<file path="config.mk">
export PLATFORM = asap7
export DESIGN_NAME = ucode_loader_flat
export DESIGN_NICKNAME = d
export VERILOG_FILES = /design/src/rtl/ucode_loader_pkg.sv /design/src/rtl/ucode_loader_if.sv /design/src/rtl/ucode_loader_timer.sv /design/src/rtl/ucode_loader.sv /design/src/flat_wrapper.sv
export SDC_FILE = /design/constraint.sdc
export NUM_CORES = 1
export LEC_CHECK = 0
export BUFFER_PORTS_ARGS = -buffer_cell BUFx4_ASAP7_75t_R
export CORE_MARGIN = 2
export CORE_UTILIZATION = 33
export CORNER = BC
export DETAILED_ROUTE_END_ITERATION = 6
export PLACE_DENSITY = 0.52
export SLEW_MARGIN = 20
export SYNTH_ARGS = -nofsm -noshare
export SYNTH_HDL_FRONTEND = slang
export SYNTH_SLANG_ARGS = --single-unit
</file>
<file path="constraint.sdc">
# times in ps, capacitances in fF
create_clock -name i_clk -period 430 [get_ports i_clk]
set_input_delay 43 -clock i_clk [delete_from_list [all_inputs] [get_ports i_clk]]
set_output_delay 43 -clock i_clk [all_outputs]
set_load 0.5 [all_outputs]
</file>
<file path="src/rtl/ucode_loader_pkg.sv">
// Shared definitions for the uCode loader: FSM encoding, frame sync byte and
// the byte placement of each received word.
package ucode_loader_pkg;

  typedef enum logic [2:0] {
    S_IDLE,
    S_ADDR,
    S_COUNT,
    S_HI,
    S_LO,
    S_CSUM,
    S_RUN,
    S_FAIL
  } state_e;

  localparam int unsigned BYTE_W    = 8;
  localparam logic [7:0]  SYNC_BYTE = 8'hA5;

  // Words arrive high byte first; these give each byte's position in the word.
  localparam int unsigned HI_LSB = 8;
  localparam int unsigned LO_LSB = 0;

  function automatic logic is_busy(input state_e s);
    return s inside {S_ADDR, S_COUNT, S_HI, S_LO, S_CSUM};
  endfunction

endpackage

</file>
<file path="src/rtl/ucode_loader_if.sv">
// Byte-stream input and uCode memory/run outputs of the loader, bundled so
// the byte source, the CPU side and the loader share one definition.
interface ucode_loader_if #(
  parameter int ADDR_SZ = 8,
  parameter int DATA_SZ = 16
) ();
  import ucode_loader_pkg::*;

  // i_rx_wr is a one-cycle strobe qualifying i_rx_data; there is no ready,
  // every strobe is consumed. o_wr is a one-cycle strobe qualifying
  // o_waddr/o_wdata; the memory must accept it unconditionally.
  logic [BYTE_W-1:0]  i_rx_data;
  logic               i_rx_wr;
  logic               o_wr;
  logic [ADDR_SZ-1:0] o_waddr;
  logic [DATA_SZ-1:0] o_wdata;
  logic               o_run;
  logic               o_busy;
  logic               o_error;

  // master: byte source plus the CPU that observes the loader outputs
  modport master (
    output i_rx_data, i_rx_wr,
    input  o_wr, o_waddr, o_wdata, o_run, o_busy, o_error
  );

  // slave: the loader itself
  modport slave (
    input  i_rx_data, i_rx_wr,
    output o_wr, o_waddr, o_wdata, o_run, o_busy, o_error
  );

endinterface

</file>
<file path="src/rtl/ucode_loader_timer.sv">
// Inter-byte watchdog: reloads on every received byte and flags expiry after
// TIMEOUT enabled cycles without one.
module loader_timer #(
  parameter int unsigned TIMEOUT = 50000
) (
  input  logic i_clk,
  input  logic i_rst_n,
  input  logic i_reload,
  input  logic i_enable,
  output logic o_expired
);

  localparam int unsigned CNT_W = (TIMEOUT < 2) ? 1 : $clog2(TIMEOUT);

  logic [CNT_W-1:0] cnt;

  // Reloading to TIMEOUT-1 makes expiry land on the TIMEOUT-th idle edge.
  always_ff @(posedge i_clk or negedge i_rst_n) begin
    if (!i_rst_n) begin
      cnt <= '0;
    end else if (i_reload) begin
      cnt <= CNT_W'(TIMEOUT - 1);
    end else if (i_enable && (cnt != '0)) begin
      cnt <= cnt - 1'b1;
    end
  end

  assign o_expired = i_enable && !i_reload && (cnt == '0);

endmodule

</file>
<file path="src/rtl/ucode_loader.sv">
// Frame parser that turns a SYNC/ADDR/COUNT/words/CSUM byte stream into uCode
// memory writes and raises run only after a frame with a good checksum.
module ucode_loader
  import ucode_loader_pkg::*;
#(
  parameter int          DATA_SZ = 16,
  parameter int          ADDR_SZ = 8,
  parameter logic [7:0]  SYNC    = SYNC_BYTE,
  parameter logic [15:0] TIMEOUT = 16'd50000
) (
  input  logic          i_clk,
  input  logic          i_rst_n,
  ucode_loader_if.slave bus,
  output state_e        o_state
);

  state_e             state;
  logic [ADDR_SZ-1:0] base;
  logic [7:0]         count;
  logic [7:0]         idx;
  logic [7:0]         hi_byte;
  logic [7:0]         csum;
  logic               wr_q;
  logic [ADDR_SZ-1:0] waddr_q;
  logic [DATA_SZ-1:0] wdata_q;
  logic               run_q;
  logic               err_q;
  logic               tmr_expired;

  logic [7:0]         rx;
  logic [7:0]         sum_next;
  logic [7:0]         idx_next;
  logic [DATA_SZ-1:0] word_next;

  assign rx        = bus.i_rx_data;
  assign sum_next  = csum + rx;
  assign idx_next  = idx + 8'd1;
  assign word_next = (DATA_SZ'(hi_byte) << HI_LSB) | (DATA_SZ'(rx) << LO_LSB);

  loader_timer #(
    .TIMEOUT (int'(TIMEOUT))
  ) u_timer (
    .i_clk     (i_clk),
    .i_rst_n   (i_rst_n),
    .i_reload  (bus.i_rx_wr),
    .i_enable  (is_busy(state)),
    .o_expired (tmr_expired)
  );

  always_ff @(posedge i_clk or negedge i_rst_n) begin
    if (!i_rst_n) begin
      state   <= S_IDLE;
      base    <= '0;
      count   <= '0;
      idx     <= '0;
      hi_byte <= '0;
      csum    <= '0;
      wr_q    <= 1'b0;
      waddr_q <= '0;
      wdata_q <= '0;
      run_q   <= 1'b0;
      err_q   <= 1'b0;
    end else begin
      wr_q <= 1'b0;
      // A byte always takes priority over a timeout expiring in the same cycle.
      if (bus.i_rx_wr) begin
        case (state)
          S_IDLE: begin
            if (rx == SYNC) state <= S_ADDR;
          end
          S_ADDR: begin
            base  <= ADDR_SZ'(rx);
            csum  <= rx;
            state <= S_COUNT;
          end
          S_COUNT: begin
            count <= rx;
            csum  <= sum_next;
            idx   <= '0;
            state <= (rx == 8'd0) ? S_CSUM : S_HI;
          end
          S_HI: begin
            hi_byte <= rx;
            csum    <= sum_next;
            state   <= S_LO;
          end
          S_LO: begin
            csum    <= sum_next;
            wr_q    <= 1'b1;
            waddr_q <= base + ADDR_SZ'(idx);
            wdata_q <= word_next;
            idx     <= idx_next;
            state   <= (idx_next == count) ? S_CSUM : S_HI;
          end
          S_CSUM: begin
            csum <= sum_next;
            if (sum_next == 8'd0) begin
              state <= S_RUN;
              run_q <= 1'b1;
              err_q <= 1'b0;
            end else begin
              state <= S_FAIL;
              run_q <= 1'b0;
              err_q <= 1'b1;
            end
          end
          S_RUN: begin
            // Dropping run here guarantees no write lands while the CPU runs.
            if (rx == SYNC) begin
              run_q <= 1'b0;
              state <= S_ADDR;
            end
          end
          S_FAIL: begin
            if (rx == SYNC) begin
              err_q <= 1'b0;
              state <= S_ADDR;
            end
          end
          default: state <= S_IDLE;
        endcase
      end else if (tmr_expired) begin
        state <= S_FAIL;
        run_q <= 1'b0;
        err_q <= 1'b1;
      end
    end
  end

  assign bus.o_wr    = wr_q;
  assign bus.o_waddr = waddr_q;
  assign bus.o_wdata = wdata_q;
  assign bus.o_run   = run_q;
  assign bus.o_error = err_q;
  assign bus.o_busy  = is_busy(state);
  assign o_state     = state;

endmodule
</file>
<file path="src/flat_wrapper.sv">
// flat-port wrapper written by rule: the top's interface ports become plain ports
module ucode_loader_flat import ucode_loader_pkg::*;
#(
  parameter int          DATA_SZ = 16,
  parameter int          ADDR_SZ = 8,
  parameter logic [7:0]  SYNC    = SYNC_BYTE,
  parameter logic [15:0] TIMEOUT = 16'd50000
)
  (i_clk, i_rst_n, o_state, bus_i_rx_data, bus_i_rx_wr, bus_o_wr, bus_o_waddr, bus_o_wdata, bus_o_run, bus_o_busy, bus_o_error);
  ucode_loader_if #(.ADDR_SZ(ADDR_SZ), .DATA_SZ(DATA_SZ)) bus_i ();
  input  logic i_clk;
  input  logic i_rst_n;
  output state_e o_state;
  input wire logic [$bits(bus_i.i_rx_data)-1:0] bus_i_rx_data;
  input wire logic [$bits(bus_i.i_rx_wr)-1:0] bus_i_rx_wr;
  output wire logic [$bits(bus_i.o_wr)-1:0] bus_o_wr;
  output wire logic [$bits(bus_i.o_waddr)-1:0] bus_o_waddr;
  output wire logic [$bits(bus_i.o_wdata)-1:0] bus_o_wdata;
  output wire logic [$bits(bus_i.o_run)-1:0] bus_o_run;
  output wire logic [$bits(bus_i.o_busy)-1:0] bus_o_busy;
  output wire logic [$bits(bus_i.o_error)-1:0] bus_o_error;
  assign bus_i.i_rx_data = bus_i_rx_data;
  assign bus_i.i_rx_wr = bus_i_rx_wr;
  assign bus_o_wr = bus_i.o_wr;
  assign bus_o_waddr = bus_i.o_waddr;
  assign bus_o_wdata = bus_i.o_wdata;
  assign bus_o_run = bus_i.o_run;
  assign bus_o_busy = bus_i.o_busy;
  assign bus_o_error = bus_i.o_error;
  ucode_loader #(.DATA_SZ(DATA_SZ), .ADDR_SZ(ADDR_SZ), .SYNC(SYNC), .TIMEOUT(TIMEOUT)) u_core (.i_clk(i_clk), .i_rst_n(i_rst_n), .bus(bus_i), .o_state(o_state));
endmodule
</file>
==> qor.yml, run 1 <==
worst_setup_path:
  cp_data_arrival_time_ps: 366
  critPathKind: "flip-flop to flip-flop"
  cp-end-kind: "flip-flop"
  timing.critical_path.required_ps: 465
  crit_fanout: 15
  startpoint_type: "flip-flop"
logic_synthesis:
  ys_warn_count: 1
  syn_area_um2: 75.3
  ys_ff_latch: 86
  synth.distinct_cells: 47
  synth.avg_cell_area_um2: 0.144
  synthCells: 524
  synth_ff_type: "DFFASRHQNx1"
  async_flop_share_pct: 100
  yosysSeqAreaShare_pct: 43.3
power:
  p_per_area_mw_per_mm2: 17200
  peakVddDrop_mv: 3.16
  leakagePower_nw: 44.0
global_route:
  grt_use_total_pct: 5.12
  grt.overflow.total: 0
  grt_pass1_wl_um: 2430
  grt_max_degree: 87
  first_global_vias: 4592
floorplanning:
  boundaryPins: 42
  fp.dieW_um: 19.1
  rows: 55
  start_util_pct: 33.8
  coreArea_um2: 223
  die-area_um2: 365
  die_h_um: 19.1
run_status:
  status: "complete, no violations"
clock_network:
  clk_path_buf_depth: 2
  root_buffer: "BUFx4"
  cts_hold_buffers: 0
  clk_latency_ps: 49
  post-cts-setup-buffers: 0
  ctsResizeCount: 0
  cts_tree: "done"
  htreeDepth: 3
  cts_sinks: 86
  clk_pin_slew_worst_paths_ps: 20
  cts-buffers-inserted: 9
timing:
  setup-violations-final: 0
  worstMarginPinSlew_ps: 114
  hold_viol: 0
  post-route-period-util_pct: 77.0
  rsz0062_at_grt: "no"
  skew_ps: 3.58
  fmax_mhz: 3020
  finalWorstSetupSlack_ps: 98.9
  relSlewSlack_pct: 64.4
  slew_viol_final: 0
  setup_tns_ps: 0
  post-route-min-period_ps: 331
final_layout:
  area_delta_synth_final_pct: 14.3
  stdcell_area_um2: 86.1
  antennaDiodeCount: 0
  num-nets-final: 651
  drive_gt1_share_pct: 29.9
min_path:
  min_path_type: "input port to asynchronous set/reset pin"
placed_design:
  pre_cts_ws_ps: 104
  placed_cell_area_um2: 84.2
  numPortBuffers: 41
  gp_congestion: 0.544
  dp_hpwl_um: 1090
detailed_routing:
  vias_per_cell: 6.63
  drcViolationCount: 0
  wl_um: 1530
  drtIter0Drc: 83
  routed-via-count: 4965
  antenna_left: 0
  wl_per_cell_um: 2.04
  dr.pass1.iters: 3
run:
  maxCapViolCount: 0
==> registers in the layout, indices dropped and copies added, names as in the netlist, 3 cells and up <==
register	cells
u_core.bus.o_waddr	8
u_core.u_timer.cnt	16
u_core.idx	8
u_core.bus.o_wdata	16
u_core.o_state	3
u_core.csum	8
u_core.count	8
u_core.hi_byte	8
u_core.base	8
==> cell type report <==
class	instances	area (µm²)
tap	110	3.21
clock buffer	12	1.24
multi-input combinational	340	37.3
sequential	86	32.6
inverter	67	2.96
timing repair buffer	44	4.68
fill	1085	137
clock inverter	4	0.365
tie	86	3.76
==> logic make-up (layout without fill, tap and decap cells) <==
logic type,after synthesis,count (layout),synth area share [%]
xor+xnor,38,38,8.15
fa+ha+maj,11,11,2.50
buf+inv,97,127,7.16
simple gates,158,158,19.4
compound gates,133,133,19.4
flops,86,86,43.3
other cells,1,86,0.0580
==> synthesized netlist by cell type, types with 8 or more instances <==
cell type | instances | area (µm²)
OAI21x1 | 8 | 0.933
AND2x2 | 29 | 2.54
NAND2x1 | 49 | 4.29
DFFASRHQNx1 | 86 | 32.6
XNOR2x2 | 29 | 4.65
OA21x2 | 37 | 3.78
OR3x1 | 10 | 0.875
AO21x1 | 49 | 4.29
AND3x1 | 22 | 1.92
INVx1 | 65 | 2.84
AND4x1 | 9 | 0.919
BUFx2 | 23 | 1.68
NOR2x1 | 16 | 1.40
==> placed cells by master (no fill, tap or decap), types with 16 or more instances in the layout <==
| cell | Yosys | final |
|---|---|---|
| AO21x1 | 49 | 49 |
| OA21x2 | 37 | 37 |
| NOR2x1 | 16 | 16 |
| AND2x2 | 29 | 29 |
| DFFASRHQNx1 | 86 | 86 |
| AND3x1 | 22 | 22 |
| NAND2x1 | 49 | 49 |
| INVx1 | 65 | 65 |
| BUFx4 | 0 | 50 |
| TIEHIx1 | 1 | 86 |
| XNOR2x2 | 29 | 29 |
==> worst max-delay path, cell delays in order, from the launching register on <==
cell and delay, ps:
DFFASRHQNx1 78, INVx1 33, AND2x2 29, NAND2x1 32, INVx1 42, BUFx3 35, NOR2x1 27, OR2x2 25
AO21x1 13
==> per-stage QoR <==
stage | hold slack [ps] | utilization [%] | instances | power, mW
2_1_floorplan | 26.1 | - | 609 | 1.16
5_1_grt | 1.67 | 38.6 | 749 | 1.54
4_1_cts | 15.7 | 38.5 | 748 | 1.49
3_5_place_dp | 40.9 | 37.8 | 732 | 1.31
6_report | 0.703 | 38.6 | 749 | 1.48
3_3_place_gp | 41.1 | 37.8 | 732 | 1.30
==> layer usage <==
layer	vias to the layer above	routed length, µm	track usage, %
M1	1863	-	-
M2	2859	633	12.0
M3	215	754	10.1
M4	28	105	1.58
M5	0	34	1.25
M6	0	0	0
M7	-	0	0
==> power breakdown <==
part           internal [mW]  total (mW)  switching [mW]  leakage (nW)
logic                  0.425       0.751           0.327          32.8
registers              0.440       0.543           0.103          9.99
clock network         0.0730       0.183           0.110          1.20
total                  0.938        1.48           0.539          44.0
==> final timing paths <==
path | start | slack, ps | end | depth (start not counted)
hold / removal | i_rst_n | 0.7 | u_core.bus.o_wdata[11] | 1
max in group asynchronous | i_rst_n | 351 | u_core.o_state[2] | 2
min in group i_clk | bus_i_rx_wr | 19 | u_core.u_timer.cnt[13] | 2
hold reg to reg | u_core.u_timer.cnt[15] | 41 | u_core.u_timer.cnt[15] | 1
setup reg to reg | u_core.o_state[2] | 99 | u_core.idx[1] | 8
setup / recovery | u_core.o_state[2] | 99 | u_core.idx[1] | 8
No activity file was read; power rests on OpenSTA's default activity.
==> run 2: changes to the inputs <==
Settings changed: ABC_AREA set to 1, PLACE_DENSITY 0.52 to 0.54.
Clock period 430 ps to 280 ps, I/O delays scaled along.
==> qor.yml, run 2 <==
final_layout:
  final_cell_mix: "DFFASRHQNx1, TIEHIx1, INVx1"
  antennaDiodeCount: 0  # unchanged
  area_delta_synth_final_pct: 17.5
  num-nets-final: 723  # +11%
  drive_gt1_share_pct: 22.8  # -7.1 points
  num-fill-cells: 1169  # +7.7%
timing:
  hold_ws_ps: -1.01  # -1.71 ps
  worstMarginPinSlew_ps: 191  # +77.1 ps
  rsz0062_at_grt: "yes"
  relSlewSlack_pct: 40.3  # -24 points
  fmax_mhz: 3540  # +17%
  finalWorstSetupSlack_ps: -2.16  # -101 ps
  slew_viol_final: 0  # unchanged
  post-route-period-util_pct: 101  # +24 points
  skew_ps: 4.14  # +0.560 ps
  post-route-min-period_ps: 282  # -48.9 ps
  setup-violations-final: 1  # +1
  hold_viol: 1  # +1
logic_synthesis:
  yosysSeqAreaShare_pct: 41.4  # -1.8 points
  synth_top_area_share_pct: 41.4  # -1.8 points
  synth.area.top_cells: "DFFASRHQNx1, AO21x1, NOR2x1, NAND2x1, INVx1"
  ys_warn_count: 1  # unchanged
  synth.avg_cell_area_um2: 0.137  # -4.7%
  ys_top_cells_by_count: "DFFASRHQNx1, INVx1, AO21x1"
  synth.most_common_cell: "DFFASRHQNx1"
  yosysTopAreaCell: "DFFASRHQNx1"
  synthCells: 574  # +9.5%
  synth.distinct_cells: 38  # -19%
  synth_ff_type: "DFFASRHQNx1"
  syn_area_um2: 78.7  # +4.4%
  async_flop_share_pct: 100  # unchanged
  ys_ff_latch: 86  # unchanged
floorplanning:
  start_util_pct: 33.9  # +0.12 points
  boundaryPins: 42  # unchanged
  rows: 56  # +1.8%
  die-area_um2: 378  # +3.5%
  fp.dieW_um: 19.4  # +1.7%
  coreArea_um2: 232  # +4.0%
  die_h_um: 19.4  # +1.7%
clock_network:
  htreeDepth: 3  # unchanged
  cts_tree: "done"
  root_buffer: "BUFx4"
  post-cts-setup-buffers: 0  # unchanged
  clk_latency_ps: 50  # about the same
  cts-buffers-inserted: 9  # unchanged
  ctsResizeCount: 0  # unchanged
  clk_path_buf_depth: 2  # unchanged
  cts_sinks: 86  # unchanged
  cts_hold_buffers: 0  # unchanged
  clk_pin_slew_worst_paths_ps: 23  # +3 ps
global_route:
  grt_max_degree: 87  # unchanged
  grt.overflow.total: 0  # unchanged
  grt_pass1_wl_um: 2490  # +2.5%
  grt_use_total_pct: 4.99  # -0.13 points
  first_global_vias: 4940  # +7.6%
min_path:
  min_path_type: "input port to asynchronous set/reset pin"
detailed_routing:
  drcViolationCount: 0  # unchanged
  wl_um: 1550  # +1.2%
  highest_layer: "M5"
  wl_m3_um: 780  # +3.4%
  wl_m2_um: 644  # +1.7%
  dr.pass1.iters: 3  # unchanged
  wl_m4_um: 97  # -7.6%
  wl_per_cell_um: 1.88  # -7.9%
  routed-via-count: 5187  # +4.5%
  vias_per_cell: 6.30  # -4.9%
  antenna_left: 0  # unchanged
  drtIter0Drc: 116  # +40%
power:
  p_per_area_mw_per_mm2: 27900  # +63%
  leakagePower_nw: 46.2  # +5.0%
  peakVddDrop_mv: 6.20  # +97%
  total_power_mw: 2.58  # +75%
placed_design:
  gp_congestion: 0.538  # -1.1%
  numPortBuffers: 41  # unchanged
  dp_hpwl_um: 1130  # +3.9%
  pre_cts_ws_ps: -0.834  # -105 ps
worst_setup_path:
  crit_fanout: 3  # -12
  critPathKind: "flip-flop to flip-flop"
  cp_data_arrival_time_ps: 321  # -45 ps
  cp-end-kind: "flip-flop"
  cp_common_cell: "FAx1"
  worstPathCellList: "NOR2x2 > FAx1 > INVx1 > AO22x1 > OA22x2 > FAx1 > INVx1 > FAx1 > FAx1 > XOR2x2 > XOR2x2 > AO21x1"
  reg2reg_slack_ps: -2  # -101 ps
  timing.critical_path.required_ps: 319  # -146 ps
  startpoint_type: "flip-flop"
  critPathSlowestCell: "DFFASRHQNx1"
  max_stage_delay_ps: 51  # -28 ps
run_status:
  violations: "negative hold slack, negative setup slack"
  status: "finished, violations left"
run:
  maxCapViolCount: 0  # unchanged
[run 2: cell count changes after synthesis, sizes merged, moves of 17 or more]
cell,change
INV,+25
XNOR2,-23
OA21,-21
NOR2,+44
OAI21,+23
AOI21,+17
AND2,-18
[run 2: cell type report]
cell class                      instances  area [µm²]  share of cell area (%)
Tap cell                              112        3.27                    3.53
Sequential cell                        86        32.6                    35.3
Inverter                               92        4.18                    4.53
Clock buffer                           12        1.62                    1.75
Tie cell                               86        3.76                    4.07
Clock inverter                          4        1.09                    1.18
Timing Repair Buffer                   59        5.82                    6.30
Multi-Input combinational cell        372        40.1                    43.4
[run 2: power breakdown]
part	switching [mW]	total, mW	leakage [nW]	internal (mW)
clock	0.186	0.349	1.75	0.164
combinational	0.714	1.41	34.6	0.694
sequential	0.142	0.822	9.93	0.680
total	1.04	2.58	46.2	1.54
[run 2: logic make-up (layout without fill, tap and decap cells)]
logic type               Yosys count  after routing  synth area share (%)
AO/OA/AOI/OAI                    152            152                  20.2
XOR/XNOR                          29             29                  5.91
adder cells (fa/ha/maj)            7              7                  1.72
buffers and inverters            115            167                  7.64
flip-flops                        86             86                  41.4
other                              1             86                0.0556
AND/OR/NAND/NOR                  184            184                  23.0
[run 2: per-stage QoR]
| stage | TNS [ps] | utilization (%) | std cells | area [µm²] |
|---|---|---|---|---|
| final | -2.16 | 39.9 | 823 | 92.4 |
| after global routing | -12.0 | 39.9 | 823 | 92.4 |
| after CTS | -2.22 | 39.9 | 823 | 92.4 |
| after detailed placement | -0.834 | 38.7 | 807 | 89.7 |
| after global placement | 0 | 38.7 | 807 | 89.7 |
| after floorplan | -9.05 | - | 659 | 82.5 |
[run 2: path summary, 6_finish.rpt]
kind,from,end,cells past startpoint
worst min-delay path,i_rst_n,u_core.bus.o_wdata[10],1
min in group i_clk,bus_i_rx_data[4],u_core.hi_byte[4],2
worst max-delay path,u_core.base[0],u_core.bus.o_waddr[7],12
worst max register to register,u_core.base[0],u_core.bus.o_waddr[7],12
max in group asynchronous,i_rst_n,u_core.bus.o_run,1
worst min register to register,u_core.u_timer.cnt[14],u_core.u_timer.cnt[14],1
[run 2: worst max-delay path, delay by kind of cell, from the launching register on]
family | cells | cell delay [ps]
adders and majority gates | 4 | 75
AOI/OAI and AO/OA | 3 | 53
DFF | 1 | 51
xor gates and xnor gates | 2 | 51
buffers and inverters | 2 | 26
and+or+nand+nor | 1 | 14
[run 2: routing by layer]
layer,vias up,GRT usage [%]
M7,-,0
M6,0,0
M5,0,1.02
M4,28,1.61
M3,186,10.3
M2,2965,11.3
M1,2008,-
==> run 3: changes to the inputs <==
Settings changed: CORE_ASPECT_RATIO set to 1.5.
==> qor.yml, run 3 (same netlist as run 2, synthesis figures left out) <==
run_status:
  status: "finished, violations left"
  violations: "negative setup slack"
floorplanning:
  die_h_um: 22.9  # +18%
  coreArea_um2: 233  # +0.65%
  start_util_pct: 33.7  # -0.22 points
  boundaryPins: 42  # unchanged
  fp.dieW_um: 16.6  # -15%
  die-area_um2: 380  # +0.68%
  rows: 69  # +23%
timing:
  worstMarginPinSlew_ps: 207  # +15.4 ps
  post-route-min-period_ps: 284  # +2.16 ps
  rsz0062_at_grt: "yes"
  slew_viol_final: 0  # unchanged
  finalWorstSetupSlack_ps: -4.32  # -2.16 ps
  hold_viol: 0  # -1
  skew_ps: 3.48  # -0.652 ps
  hold_ws_ps: 3.41  # +4.42 ps
  post-route-period-util_pct: 102  # +0.77 points
  relSlewSlack_pct: 35.5  # -4.8 points
  fmax_mhz: 3520  # -0.76%
  setup-violations-final: 1  # unchanged
clock_network:
  cts_sinks: 86  # unchanged
  root_buffer: "BUFx4"
  cts-buffers-inserted: 9  # unchanged
  cts_tree: "done"
  clk_latency_ps: 51  # about the same
  ctsResizeCount: 0  # unchanged
  clk_path_buf_depth: 2  # unchanged
  clk_pin_slew_worst_paths_ps: 21  # -2 ps
  htreeDepth: 3  # unchanged
worst_setup_path:
  startpoint_type: "flip-flop"
  reg2reg_slack_ps: -4  # -2 ps
  worstRegToRegCells: 12  # unchanged
  cp_data_arrival_time_ps: 321  # about the same
  cp-end-kind: "flip-flop"
  crit_fanout: 3  # unchanged
  timing.critical_path.required_ps: 317  # -2 ps
  critPathKind: "flip-flop to flip-flop"
power:
  p_per_area_mw_per_mm2: 27500  # -1.3%
  total_power_mw: 2.54  # -1.4%
  leakagePower_nw: 45.8  # -0.91%
  peakVddDrop_mv: 4.65  # -25%
final_layout:
  antennaDiodeCount: 0  # unchanged
  area_delta_synth_final_pct: 17.5  # about the same
  final_util_pct: 39.6  # -0.27 points
  num-nets-final: 726  # +0.41%
  drive_gt1_share_pct: 23.1  # +0.32 points
  final_cell_mix: "DFFASRHQNx1, TIEHIx1, INVx1"
  ff_latch_area_um2: 32.6  # unchanged
  multi_input_area_um2: 40.1  # unchanged
  stdcell_area_um2: 92.4  # about the same
  num-fill-cells: 1166  # -0.26%
detailed_routing:
  drcViolationCount: 0  # unchanged
  wl_um: 1620  # +4.9%
  wl_m2_um: 610  # -5.3%
  wl_m3_um: 879  # +13%
  antenna_left: 0  # unchanged
  vias_per_cell: 6.21  # -1.5%
  drtIter0Drc: 119  # +2.6%
  dr.pass1.iters: 3  # unchanged
  routed-via-count: 5291  # +2.0%
  wl_m4_um: 97  # unchanged
  wl_per_cell_um: 1.90  # +1.3%
run:
  maxCapViolCount: 0  # unchanged
min_path:
  min_path_type: "input port to flip-flop"
  hold_depth: 2
global_route:
  grt_use_total_pct: 5.29  # +0.30 points
  grt_pass1_wl_um: 2590  # +4.2%
  grt.overflow.total: 0  # unchanged
  first_global_vias: 5000  # +1.2%
  grt_max_degree: 87  # unchanged
placed_design:
  numPortBuffers: 41  # unchanged
  placed_cell_area_um2: 90.3  # +0.68%
  gp_congestion: 0.521  # -3.3%
  dp_hpwl_um: 1180  # +4.8%
  pre_cts_ws_ps: -0.521  # +0.313 ps
run 3: area by class of cell:
type	count	share of cell area (%)
flip-flops and latches	86	35.3
clock inverters	5	0.505
well taps	138	4.36
clock buffers	11	1.44
multi-input cells	372	43.4
inverters	92	4.53
repair buffers	62	6.45
tie cells	86	4.07
run 3: power breakdown:
part           switching [mW]  leakage [nW]  total, mW  internal [mW]
sequential              0.144          9.93      0.824          0.680
combinational           0.717          34.5       1.41          0.695
clock                   0.178          1.42      0.308          0.130
run 3: critical path, cell delays in order, from the launching register on:
cell and delay, ps:
DFFASRHQNx1 51, NOR2x2 12, FAx1 17, INVx1 13
AO22x1 20, OA22x2 20, FAx1 15, INVx1 14
FAx1 25, FAx1 20, XOR2x2 28, XOR2x2 23
AO21x1 13
run 3: what timing repair did:
action / CTS / global route
endpoints found under the hold margin: 1 / 4
cloned: 0 / 0
setup buffers: 0 / 0
hold buffers: 1 / 3
endpoints found under the setup margin: 1 / 1
run 3: path summary, 6_finish.rpt:
path | endpoint | startpoint
max | u_core.bus.o_waddr[7] | u_core.idx[0]
min | u_core.count[6] | bus_i_rx_data[6]
max reg2reg | u_core.bus.o_waddr[7] | u_core.idx[0]
min reg2reg | u_core.u_timer.cnt[14] | u_core.u_timer.cnt[14]
max in group asynchronous | u_core.hi_byte[0] | i_rst_n
min in group asynchronous | u_core.u_timer.cnt[12] | i_rst_n
run 3: per-stage QoR:
stage	cells	TNS, ps
floorplan	659	-9.05
global placement	832	0
global route	852	-14.1
finish	852	-4.32
detailed placement	832	-0.521
CTS	849	-6.32
run 3: metal layers:
layer,up-vias,share of wire [%],GRT usage (%)
M7,-,0,0
M1,2016,-,-
M2,3044,38,10.8
M3,200,54,11.6
M5,0,2.2,1.77
M6,0,0,0
M4,31,6.0,1.35
